$ cat config.mk
export PLATFORM = ihp-sg13g2
export DESIGN_NAME = aes_subbytes_serial
export DESIGN_NICKNAME = d
export VERILOG_FILES = /design/src/rtl/aes_subbytes_serial.sv
export SDC_FILE = /design/constraint.sdc
export NUM_CORES = 1
export LEC_CHECK = 0
export BUFFER_PORTS_ARGS = -buffer_cell sg13g2_buf_4
export CORE_MARGIN = 22
export CORE_UTILIZATION = 45
export CTS_CLUSTER_DIAMETER = 120
export DETAILED_ROUTE_END_ITERATION = 6
export SLEW_MARGIN = 25
export SYNTH_ARGS = -nofsm -noshare
export SYNTH_HDL_FRONTEND = slang
export SYNTH_SLANG_ARGS = --single-unit
$ cat constraint.sdc
create_clock -name clk -period 13 [get_ports clk]
set_input_delay 3.9 -clock clk [delete_from_list [all_inputs] [get_ports clk]]
set_output_delay 3.9 -clock clk [all_outputs]
set_load 0.01 [all_outputs]
$ cat src/rtl/aes_subbytes_serial.sv
// Serial AES SubBytes engine: one byte per cycle through a single S-box,
// with optional ShiftRows applied combinationally on the output.

module des_sbox (
   input  logic [7:0] in,
   output logic [7:0] out
);

   function automatic logic [7:0] gf_mul(input logic [7:0] a, input logic [7:0] b);
      logic [7:0] p;
      logic [7:0] aa;
      p  = 8'h00;
      aa = a;
      for (int i = 0; i < 8; i++) begin
         if (b[i]) p = p ^ aa;
         aa = {aa[6:0], 1'b0} ^ (aa[7] ? 8'h1b : 8'h00);
      end
      return p;
   endfunction

   // Inverse as x^254 (square-and-multiply); maps 0 to 0 as AES requires.
   function automatic logic [7:0] gf_inv(input logic [7:0] x);
      logic [7:0] t;
      logic [7:0] r;
      t = gf_mul(x, x);
      r = 8'h01;
      for (int i = 0; i < 7; i++) begin
         r = gf_mul(r, t);
         t = gf_mul(t, t);
      end
      return r;
   endfunction

   logic [7:0] w_inv;

   always_comb begin
      w_inv = gf_inv(in);
      out   = w_inv ^ {w_inv[6:0], w_inv[7]} ^ {w_inv[5:0], w_inv[7:6]}
            ^ {w_inv[4:0], w_inv[7:5]} ^ {w_inv[3:0], w_inv[7:4]} ^ 8'h63;
   end

endmodule

// state | meaning
// IDLE  | waiting for in_valid; in_ready high when not in reset
// SUB   | substituting byte cnt of wr each cycle
// HOLD  | result presented on out_state until out_ready
module aes_subbytes_serial #(
   parameter int SHIFT_ROWS = 0
) (
   input  logic         clk,
   input  logic         rst,
   input  logic         in_valid,
   output logic         in_ready,
   input  logic [127:0] in_state,
   output logic         out_valid,
   input  logic         out_ready,
   output logic [127:0] out_state,
   output logic         busy
);

   typedef enum logic [1:0] {IDLE, SUB, HOLD} state_t;

   state_t       r_state;
   logic [3:0]   r_cnt;
   logic [127:0] r_wr;
   logic         r_out_valid;
   logic         r_busy;

   logic [7:0]   w_bytes [16];
   logic [7:0]   w_sb_in;
   logic [7:0]   w_sb_out;
   logic [127:0] w_wr_sub;

   genvar k;
   generate
      for (k = 0; k < 16; k++) begin : g_byte
         assign w_bytes[k] = r_wr[127-8*k -: 8];
         assign w_wr_sub[127-8*k -: 8] = (r_cnt == 4'(k)) ? w_sb_out : r_wr[127-8*k -: 8];
      end
   endgenerate

   assign w_sb_in = w_bytes[r_cnt];

   des_sbox u_sbox (
      .in  (w_sb_in),
      .out (w_sb_out)
   );

   always_ff @(posedge clk or posedge rst) begin
      if (rst) begin
         r_state     <= IDLE;
         r_cnt       <= 4'd0;
         r_wr        <= '0;
         r_out_valid <= 1'b0;
         r_busy      <= 1'b0;
      end else begin
         case (r_state)
            IDLE: begin
               if (in_valid) begin
                  r_wr    <= in_state;
                  r_cnt   <= 4'd0;
                  r_state <= SUB;
                  r_busy  <= 1'b1;
               end
            end
            SUB: begin
               r_wr  <= w_wr_sub;
               r_cnt <= r_cnt + 4'd1;
               if (r_cnt == 4'd15) begin
                  r_state     <= HOLD;
                  r_out_valid <= 1'b1;
               end
            end
            HOLD: begin
               if (out_ready) begin
                  r_state     <= IDLE;
                  r_out_valid <= 1'b0;
                  r_busy      <= 1'b0;
               end
            end
            default: begin
               r_state     <= IDLE;
               r_out_valid <= 1'b0;
               r_busy      <= 1'b0;
            end
         endcase
      end
   end

   assign in_ready  = (r_state == IDLE) && !rst;
   assign out_valid = r_out_valid;
   assign busy      = r_busy;

   // Output byte (row r, col c) takes wr byte (r, (c+r) mod 4).
   generate
      if (SHIFT_ROWS != 0) begin : g_shift
         genvar c, r;
         for (c = 0; c < 4; c++) begin : g_col
            for (r = 0; r < 4; r++) begin : g_row
               assign out_state[127-8*(4*c+r) -: 8] = r_wr[127-8*(4*((c+r)%4)+r) -: 8];
            end
         end
      end else begin : g_plain
         assign out_state = r_wr;
      end
   endgenerate

endmodule

==> impl_metrics.json, run 1 <==
{
  "worst_pin_slew_ps": 661,
  "skew_ps": 10.6,
  "status": "complete, but fails checks",
  "cts_tree": "built",
  "required_ps": 13160,
  "synthesis.nets": 3062,
  "multi_input_area_sq_mm": 0.0261,
  "grt_pass1_wl_microns": 158000,
  "seq_area_sq_mm": 0.00666,
  "utilization": 0.518,
  "hold_path_end": "out_state[99]$_DFFE_PP0P_",
  "port_buffers": 262,
  "wl_metal2_microns": 49400,
  "crit_slowest_cell": "nand2_1",
  "avgRoutedWirePerCell_microns": 32.7,
  "start_kind": "flip-flop",
  "critPathArrivalTime_ps": 12350,
  "synthToLayoutAreaGrowth_pct": 14.1,
  "holdPathStages": 2,
  "slew_violations": 0,
  "start_util": 0.454,
  "cpMostUsedCell": "xnor2_1",
  "grt_max_degree": 17,
  "holdCritStartpoint": "out_state[99]$_DFFE_PP0P_",
  "slew_headroom": 0.736,
  "hold_class": "flip-flop to flip-flop",
  "nFillCells": 4765,
  "vias": 22400,
  "dp_hpwl_microns": 87700,
  "fmaxAchievable_ghz": 0.0820,
  "core_sq_mm": 0.0808,
  "cts_made_buffers": 49,
  "slowest_delay_ps": 400,
  "ant_nets": 0,
  "htreeDepth": 5,
  "clockBufferDepth": 3,
  "drc_errors": 0,
  "holdWs_ps": 295,
  "wl_metal3_microns": 48200,
  "overflow": 0,
  "r2r_cells": 59,
  "place_ws_ps": 558,
  "design_area_sq_mm": 0.0419,
  "end_kind": "flip-flop",
  "r2r_start": "r_cnt[1]$_DFFE_PP0P_",
  "drtIter0Drc": 1856,
  "die_y_microns": 330,
  "fin_crit_ps": 12190,
  "fanout_violations": 1,
  "fin_crit_sh": 0.938,
  "synth-seq-cells": 136,
  "place_congestion": 0.623,
  "synth-seq-area-share": 0.181,
  "fin_nets": 3371,
  "cts-root-buf": "buf_16",
  "cap_violations": 0,
  "dieArea_sq_mm": 0.109,
  "dr_wl_metal4_microns": 8560,
  "die_w_microns": 330,
  "viasPerCell": 6.89,
  "regToRegSetupSlack_ps": 810,
  "place_area_sq_mm": 0.0393,
  "antenna_found_initial": 0,
  "setup_viol": 0,
  "diodes": 0,
  "avgSynthCellArea_sq_um": 12.5,
  "rows": 75,
  "synthFlopType": "dfrbpq_1",
  "synth_area_leaders": "xnor2_1 21%, dfrbpq_1 18%, o21ai_1 6.8%, nand2_1 6.2%, nor2_1 5.0%",
  "critPathLaunch": "r_cnt[1]$_DFFE_PP0P_",
  "clk_pin_slew_ps": 20,
  "drive_above_1_share": 0.106,
  "yosys_warnings": 1,
  "drt_pass1_iterations": 5,
  "setup_slack_ps": 811,
  "grt_pass1_vias": 21500,
  "wl_microns": 106000,
  "cts.sinks": 136,
  "nWellTaps": 0,
  "r2r_end": "out_state[1]$_DFFE_PP0P_",
  "ios": 263,
  "insertion_delay_ps": 290,
  "synth_top_area_share": 0.208,
  "ctsHoldBuffers": 0,
  "violations": "fanout limit",
  "worstPathMaxFanout": 8,
  "syn_area_sq_mm": 0.0367,
  "yosysTopAreaCell": "xnor2_1",
  "yosysUniqueCellTypes": 39,
  "critPathKind": "flip-flop to flip-flop",
  "gr-usage-all-layers": 0.125,
  "netlist_instances": 2930,
  "hold_viol_final": 0
}
[cell usage after synthesis (all sizes together) (22+ instances only)]
master / n
xnor2: 526
buf: 351
nand2: 314
o21ai: 277
nor2: 257
a21oi: 197
dfrbpq: 136
xor2: 107
inv: 100
a22oi: 98
nor3: 95
nand3: 88
mux2: 61
and2: 50
a221oi: 40
a21o: 39
mux4: 32
nand2b: 27
nand4: 25
or2: 22
[how the worst max path moves through the flow]
stage	slack, ps	endpoint
CTS	450	out_state[116]$_DFFE_PP0P_
finish	810	out_state[1]$_DFFE_PP0P_
global placement	850	out_state[60]$_DFFE_PP0P_
global route	-0.4	out_state[1]$_DFFE_PP0P_
detailed placement	560	out_state[40]$_DFFE_PP0P_
floorplan	3920	out_state[104]$_DFFE_PP0P_
[logic make-up (layout without fill, tap and decap cells)]
group,count (synthesis),count (layout),synth area share
compound gates,651,651,0.176
xor+xnor,633,633,0.250
buf+inv,451,766,0.109
flops,136,136,0.181
mux,93,93,0.0633
simple gates,966,966,0.220
[registers in the layout, indices dropped and copies added (netlist names)]
| name | count |
|---|---|
| out_state | 128 |
| r_cnt | 4 |
| r_state | 2 |
| busy | 1 |
| out_valid | 1 |
[cell type report]
class / instances / area share
Multi-Input combinational cell: 2343 / 0.622
Sequential cell: 136 / 0.159
Timing Repair Buffer: 609 / 0.152
Clock buffer: 49 / 0.0531
Inverter: 100 / 0.0131
Clock inverter: 8 / 0.00104
[layout by cell type, fill, tap and decap left out, types with 61 or more instances in the layout]
cell,Yosys,routed
dfrbpq_1,136,136
nor3_1,94,94
xnor2_1,526,526
nand2_1,312,312
buf_1,222,333
buf_4,38,262
a21oi_1,195,195
inv_1,98,106
mux2_1,61,61
nor2_1,255,252
a22oi_1,98,98
nand3_1,88,88
xor2_1,107,107
o21ai_1,277,277
[metal layers]
metal | share of wire | GRT usage | up-vias
Metal5 | 0.00093 | 0 | -
Metal1 | - | - | 10500
Metal4 | 0.081 | 0.0103 | 32
Metal2 | 0.46 | 0.299 | 10600
Metal3 | 0.45 | 0.201 | 1217
[repair_timing]
item                                    in CTS  in global routing
setup buffers                                0                 42
endpoints found under the setup margin       0                128
gates resized for setup                      0                  3
[through the flow]
step / std cells / setup TNS (ps)
after floorplan: 2930 / 0
after global placement: 3146 / 0
after detailed placement: 3146 / 0
after CTS: 3203 / 0
after global routing: 3245 / -0.444
final: 3245 / 0
[worst max-delay path: cells and delay by family (launching register included)]
family                    cells  cell delay [ps]
AOI/OAI and AO/OA             9             1640
xor gates and xnor gates     26             4690
buffers and inverters        13             2780
DFF                           1              340
muxes                         5             1170
and+or+nand+nor               6             1420
Power of run 1 is not shown: default switching activity piles up to over one toggle a cycle in this logic, so the estimate is an artifact.
==> inputs of run 2 (changes only) <==
--- a/config.mk
+++ b/config.mk
@@ -6,10 +6,14 @@
 export NUM_CORES = 1
 export LEC_CHECK = 0
 export BUFFER_PORTS_ARGS = -buffer_cell sg13g2_buf_4
+export CELL_PAD_IN_SITES_DETAIL_PLACEMENT = 0
+export CELL_PAD_IN_SITES_GLOBAL_PLACEMENT = 1
 export CORE_MARGIN = 22
 export CORE_UTILIZATION = 45
 export CTS_CLUSTER_DIAMETER = 120
 export DETAILED_ROUTE_END_ITERATION = 6
+export HOLD_SLACK_MARGIN = 0.06
+export PLACE_DENSITY_LB_ADDON = 0.1
 export SLEW_MARGIN = 25
 export SYNTH_ARGS = -nofsm -noshare
 export SYNTH_HDL_FRONTEND = slang
==> impl_metrics.json, run 2 (synthesis gave the netlist of run 1 again) <==
{
  "grt_pass1_wl_microns": 162000,
  "wl_microns": 110000,
  "wl_metal3_microns": 48600,
  "start_util": 0.454,
  "mostFrequentLayoutCells": "526 x xnor2_1, 336 x buf_1, 311 x nand2_1",
  "htreeDepth": 5,
  "cts_made_buffers": 49,
  "die_y_microns": 330,
  "dieArea_sq_mm": 0.109,
  "clk_pin_slew_ps": 20,
  "slew_violations": 0,
  "insertion_delay_ps": 290,
  "fin_crit_sh": 0.930,
  "overflow": 0,
  "synthToLayoutAreaGrowth_pct": 14.2,
  "cap_violations": 0,
  "fanout_violations": 1,
  "slew_headroom": 0.709,
  "crit_slowest_cell": "xnor2_1",
  "worstPathMaxFanout": 8,
  "avgRoutedWirePerCell_microns": 33.9,
  "viasPerCell": 6.75,
  "cts.sinks": 136,
  "die_w_microns": 330,
  "holdCritStartpoint": "out_state[70]$_DFFE_PP0P_",
  "core_sq_mm": 0.0808,
  "port_buffers": 262,
  "cpMostUsedCell": "xnor2_1",
  "required_ps": 13170,
  "drive_above_1_share": 0.106,
  "wl_metal2_microns": 54500,
  "grt_pass1_vias": 21800,
  "ctsHoldBuffers": 0,
  "skew_ps": 10.1,
  "gr-usage-all-layers": 0.130,
  "r2r_cells": 63,
  "dp_hpwl_microns": 91300,
  "fmaxAchievable_ghz": 0.0827,
  "critPathLaunch": "r_cnt[0]$_DFFE_PP0P_",
  "slowest_delay_ps": 300,
  "r2r_start": "r_cnt[0]$_DFFE_PP0P_",
  "place_congestion": 0.601,
  "placed_cells": 3161,
  "grt_max_degree": 17,
  "start_kind": "flip-flop",
  "dr_wl_metal4_microns": 7050,
  "largest_reg_flops": 128,
  "instances_no_fill": 3249,
  "holdPathStages": 2,
  "final_common_cell": "xnor2_1",
  "cts_tree": "built",
  "hold_class": "flip-flop to flip-flop",
  "worst_pin_slew_ps": 730,
  "hold_viol_final": 0,
  "diodes": 0,
  "fin_nets": 3375,
  "drt_pass1_iterations": 5,
  "nWellTaps": 0,
  "antenna_found_initial": 0,
  "drtIter0Drc": 1606,
  "ant_nets": 0,
  "vias": 21900,
  "ios": 263,
  "fin_crit_ps": 12090,
  "status": "complete, but fails checks",
  "cts-root-buf": "buf_16",
  "end_kind": "flip-flop",
  "setup_viol": 0,
  "top_layer": "Metal5",
  "clockBufferDepth": 3,
  "rows": 75,
  "violations": "fanout limit",
  "critPathKind": "flip-flop to flip-flop",
  "drc_errors": 0,
  "critPathArrivalTime_ps": 12260
}
==> run 2: cell count changes in the layout (fill, tap and decap cells not counted), sizes merged <==
cell / change
buf: +4
==> run 2: timing repair <==
| action | CTS | global route |
|---|---|---|
| endpoints found under the setup margin | 0 | 128 |
| setup buffers | 0 | 31 |
| resized for setup | 0 | 2 |
==> run 2: routing by layer <==
layer | global-route usage | vias to the layer above
Metal1 | - | 10500
Metal2 | 0.318 | 10500
Metal3 | 0.204 | 882
Metal4 | 0.0113 | 12
Metal5 | 0 | -
==> run 2: final timing paths <==
check	endpoint	slack, ps
worst max-delay path	out_state[65]$_DFFE_PP0P_	910
worst min-delay path	out_state[70]$_DFFE_PP0P_	300
worst max register to register	out_state[65]$_DFFE_PP0P_	910
worst min register to register	out_state[70]$_DFFE_PP0P_	300
max in group asynchronous	out_state[35]$_DFFE_PP0P_	7670
min in group asynchronous	out_valid$_DFFE_PP0P_	3920
==> run 2: layout make-up <==
cell class,instances,area [sq um]
multi-input combinational,2343,26100
clock buffer,49,2220
fill,4823,38900
sequential,136,6660
inverter,100,548
timing repair buffer,613,6400
clock inverter,8,43.5
==> run 2: worst max-delay path, delay by kind of cell, from the launching register on <==
| kind | cells | cell delay, ps |
|---|---|---|
| xor gates and xnor gates | 29 | 5500 |
| and+or+nand+nor | 10 | 1440 |
| DFF | 1 | 190 |
| muxes | 6 | 1340 |
| buffers and inverters | 11 | 2240 |
| AOI/OAI and AO/OA | 7 | 1210 |
==> run 2: stage by stage <==
stage               setup WS, ps   util  setup TNS, ps  hold slack (ps)  instance area [sq um]
floorplan                   3920      -              0              297                  36700
global placement             914  0.488              0              288                  39400
detailed placement           601  0.488              0              295                  39400
CTS                          539  0.516              0              300                  41700
global route               -7.76  0.519          -26.8              316                  41900
finish                       908  0.519              0              302                  41900
Power of run 2 is left out for the same reason.
==> inputs of run 3 (changes only) <==
--- a/config.mk
+++ b/config.mk
@@ -9,7 +9,7 @@
 export CELL_PAD_IN_SITES_DETAIL_PLACEMENT = 0
 export CELL_PAD_IN_SITES_GLOBAL_PLACEMENT = 1
 export CORE_MARGIN = 22
-export CORE_UTILIZATION = 45
+export CORE_UTILIZATION = 38
 export CTS_CLUSTER_DIAMETER = 120
 export DETAILED_ROUTE_END_ITERATION = 6
 export HOLD_SLACK_MARGIN = 0.06
==> impl_metrics.json, run 3 (synthesis gave the netlist of run 1 again) <==
{
  "end_kind": "flip-flop",
  "slowest_delay_ps": 390,
  "gr-usage-all-layers": 0.117,
  "holdPathStages": 2,
  "r2r_start": "r_cnt[0]$_DFFE_PP0P_",
  "dieArea_sq_mm": 0.126,
  "holdCritStartpoint": "out_state[78]$_DFFE_PP0P_",
  "fin_crit_sh": 0.933,
  "cpMostUsedCell": "xnor2_1",
  "ant_nets": 0,
  "cts_tree": "built",
  "fanout_violations": 1,
  "drtIter0Drc": 1580,
  "core_sq_mm": 0.0963,
  "largest_reg_flops": 128,
  "hold_viol_final": 0,
  "r2r_cells": 59,
  "avgRoutedWirePerCell_microns": 35.6,
  "worst_pin_slew_ps": 731,
  "critPathArrivalTime_ps": 12290,
  "instances_no_fill": 3253,
  "r2r_end": "out_state[104]$_DFFE_PP0P_",
  "holdWs_ps": 303,
  "final_common_cell": "xnor2_1",
  "start_util": 0.382,
  "violations": "fanout limit",
  "rows": 82,
  "slew_violations": 0,
  "place_congestion": 0.617,
  "crit_slowest_cell": "buf_1",
  "wl_microns": 116000,
  "critPathKind": "flip-flop to flip-flop",
  "grt_max_degree": 17,
  "drc_errors": 0,
  "start_kind": "flip-flop",
  "vias": 21700,
  "fmaxAchievable_ghz": 0.0825,
  "regToRegSetupSlack_ps": 870,
  "htreeDepth": 5,
  "worstPathMaxFanout": 8,
  "fin_nets": 3379,
  "drt_pass1_iterations": 5,
  "grt_setup_unrepaired": "false",
  "dp_hpwl_microns": 96400,
  "diodes": 0,
  "die_w_microns": 355,
  "cap_violations": 0,
  "fin_crit_ps": 12130,
  "port_buffers": 262,
  "overflow": 0,
  "required_ps": 13170,
  "ios": 263,
  "viasPerCell": 6.67,
  "insertion_delay_ps": 300,
  "grt_pass1_vias": 22000,
  "cts.sinks": 136,
  "hold_path_end": "out_state[78]$_DFFE_PP0P_",
  "cts-root-buf": "buf_16",
  "hold_class": "flip-flop to flip-flop",
  "slew_headroom": 0.709,
  "critPathLaunch": "r_cnt[0]$_DFFE_PP0P_",
  "tns_ps": 0,
  "antenna_found_initial": 1,
  "nWellTaps": 0,
  "utilization": 0.436,
  "ctsHoldBuffers": 0,
  "clk_pin_slew_ps": 20,
  "status": "complete, but fails checks",
  "die_y_microns": 355,
  "mostFrequentLayoutCells": "526 x xnor2_1, 339 x buf_1, 312 x nand2_1",
  "synthToLayoutAreaGrowth_pct": 14.3,
  "clockBufferDepth": 3,
  "cts_made_buffers": 49,
  "drive_above_1_share": 0.106,
  "setup_viol": 0,
  "grt_pass1_wl_microns": 170000,
  "placed_cells": 3157,
  "skew_ps": 13.3
}
## run 3: worst max-delay path, delay by kind of cell, from the launching register on
family          cells  cell delay [ps]
xor+xnor           32             6280
compound gates      8             1300
buf+inv             7             1780
mux                 2              570
simple gates       10             1730
flops               1              330
## run 3: per-stage QoR
stage	area [sq um]	setup WS, ps
after floorplan	36700	3920
after detailed placement	39400	454
after global placement	39400	585
after global routing	42000	0.679
after CTS	41600	433
final	42000	874
## run 3: routing by layer
metal,up-vias,GRT usage,wire length (microns)
Metal5,-,0.000404,282
Metal4,26,0.00596,5770
Metal3,757,0.192,52900
Metal2,10300,0.279,56700
Metal1,10600,-,-
## run 3: area by class of cell
cell class | count | area (sq um)
Multi-Input combinational cell | 2343 | 26100
Fill cell | 6092 | 54300
Clock inverter | 8 | 43.5
Sequential cell | 136 | 6660
Timing Repair Buffer | 617 | 6430
Clock buffer | 49 | 2220
Inverter | 100 | 548
## run 3: how the worst max path moves through the flow
stage                     slack, ps                    endpoint
final                           870  out_state[104]$_DFFE_PP0P_
after global placement          590   out_state[73]$_DFFE_PP0P_
after detailed placement        450   out_state[44]$_DFFE_PP0P_
after global routing            0.7   out_state[33]$_DFFE_PP0P_
after floorplan                3920  out_state[104]$_DFFE_PP0P_
after CTS                       430  out_state[124]$_DFFE_PP0P_
## run 3: what timing repair did
item,4_1_cts,5_1_grt
setup buffers,0,39
setup endpoints to repair,0,128
resized for setup,0,4
Power of run 3 is left out for the same reason.
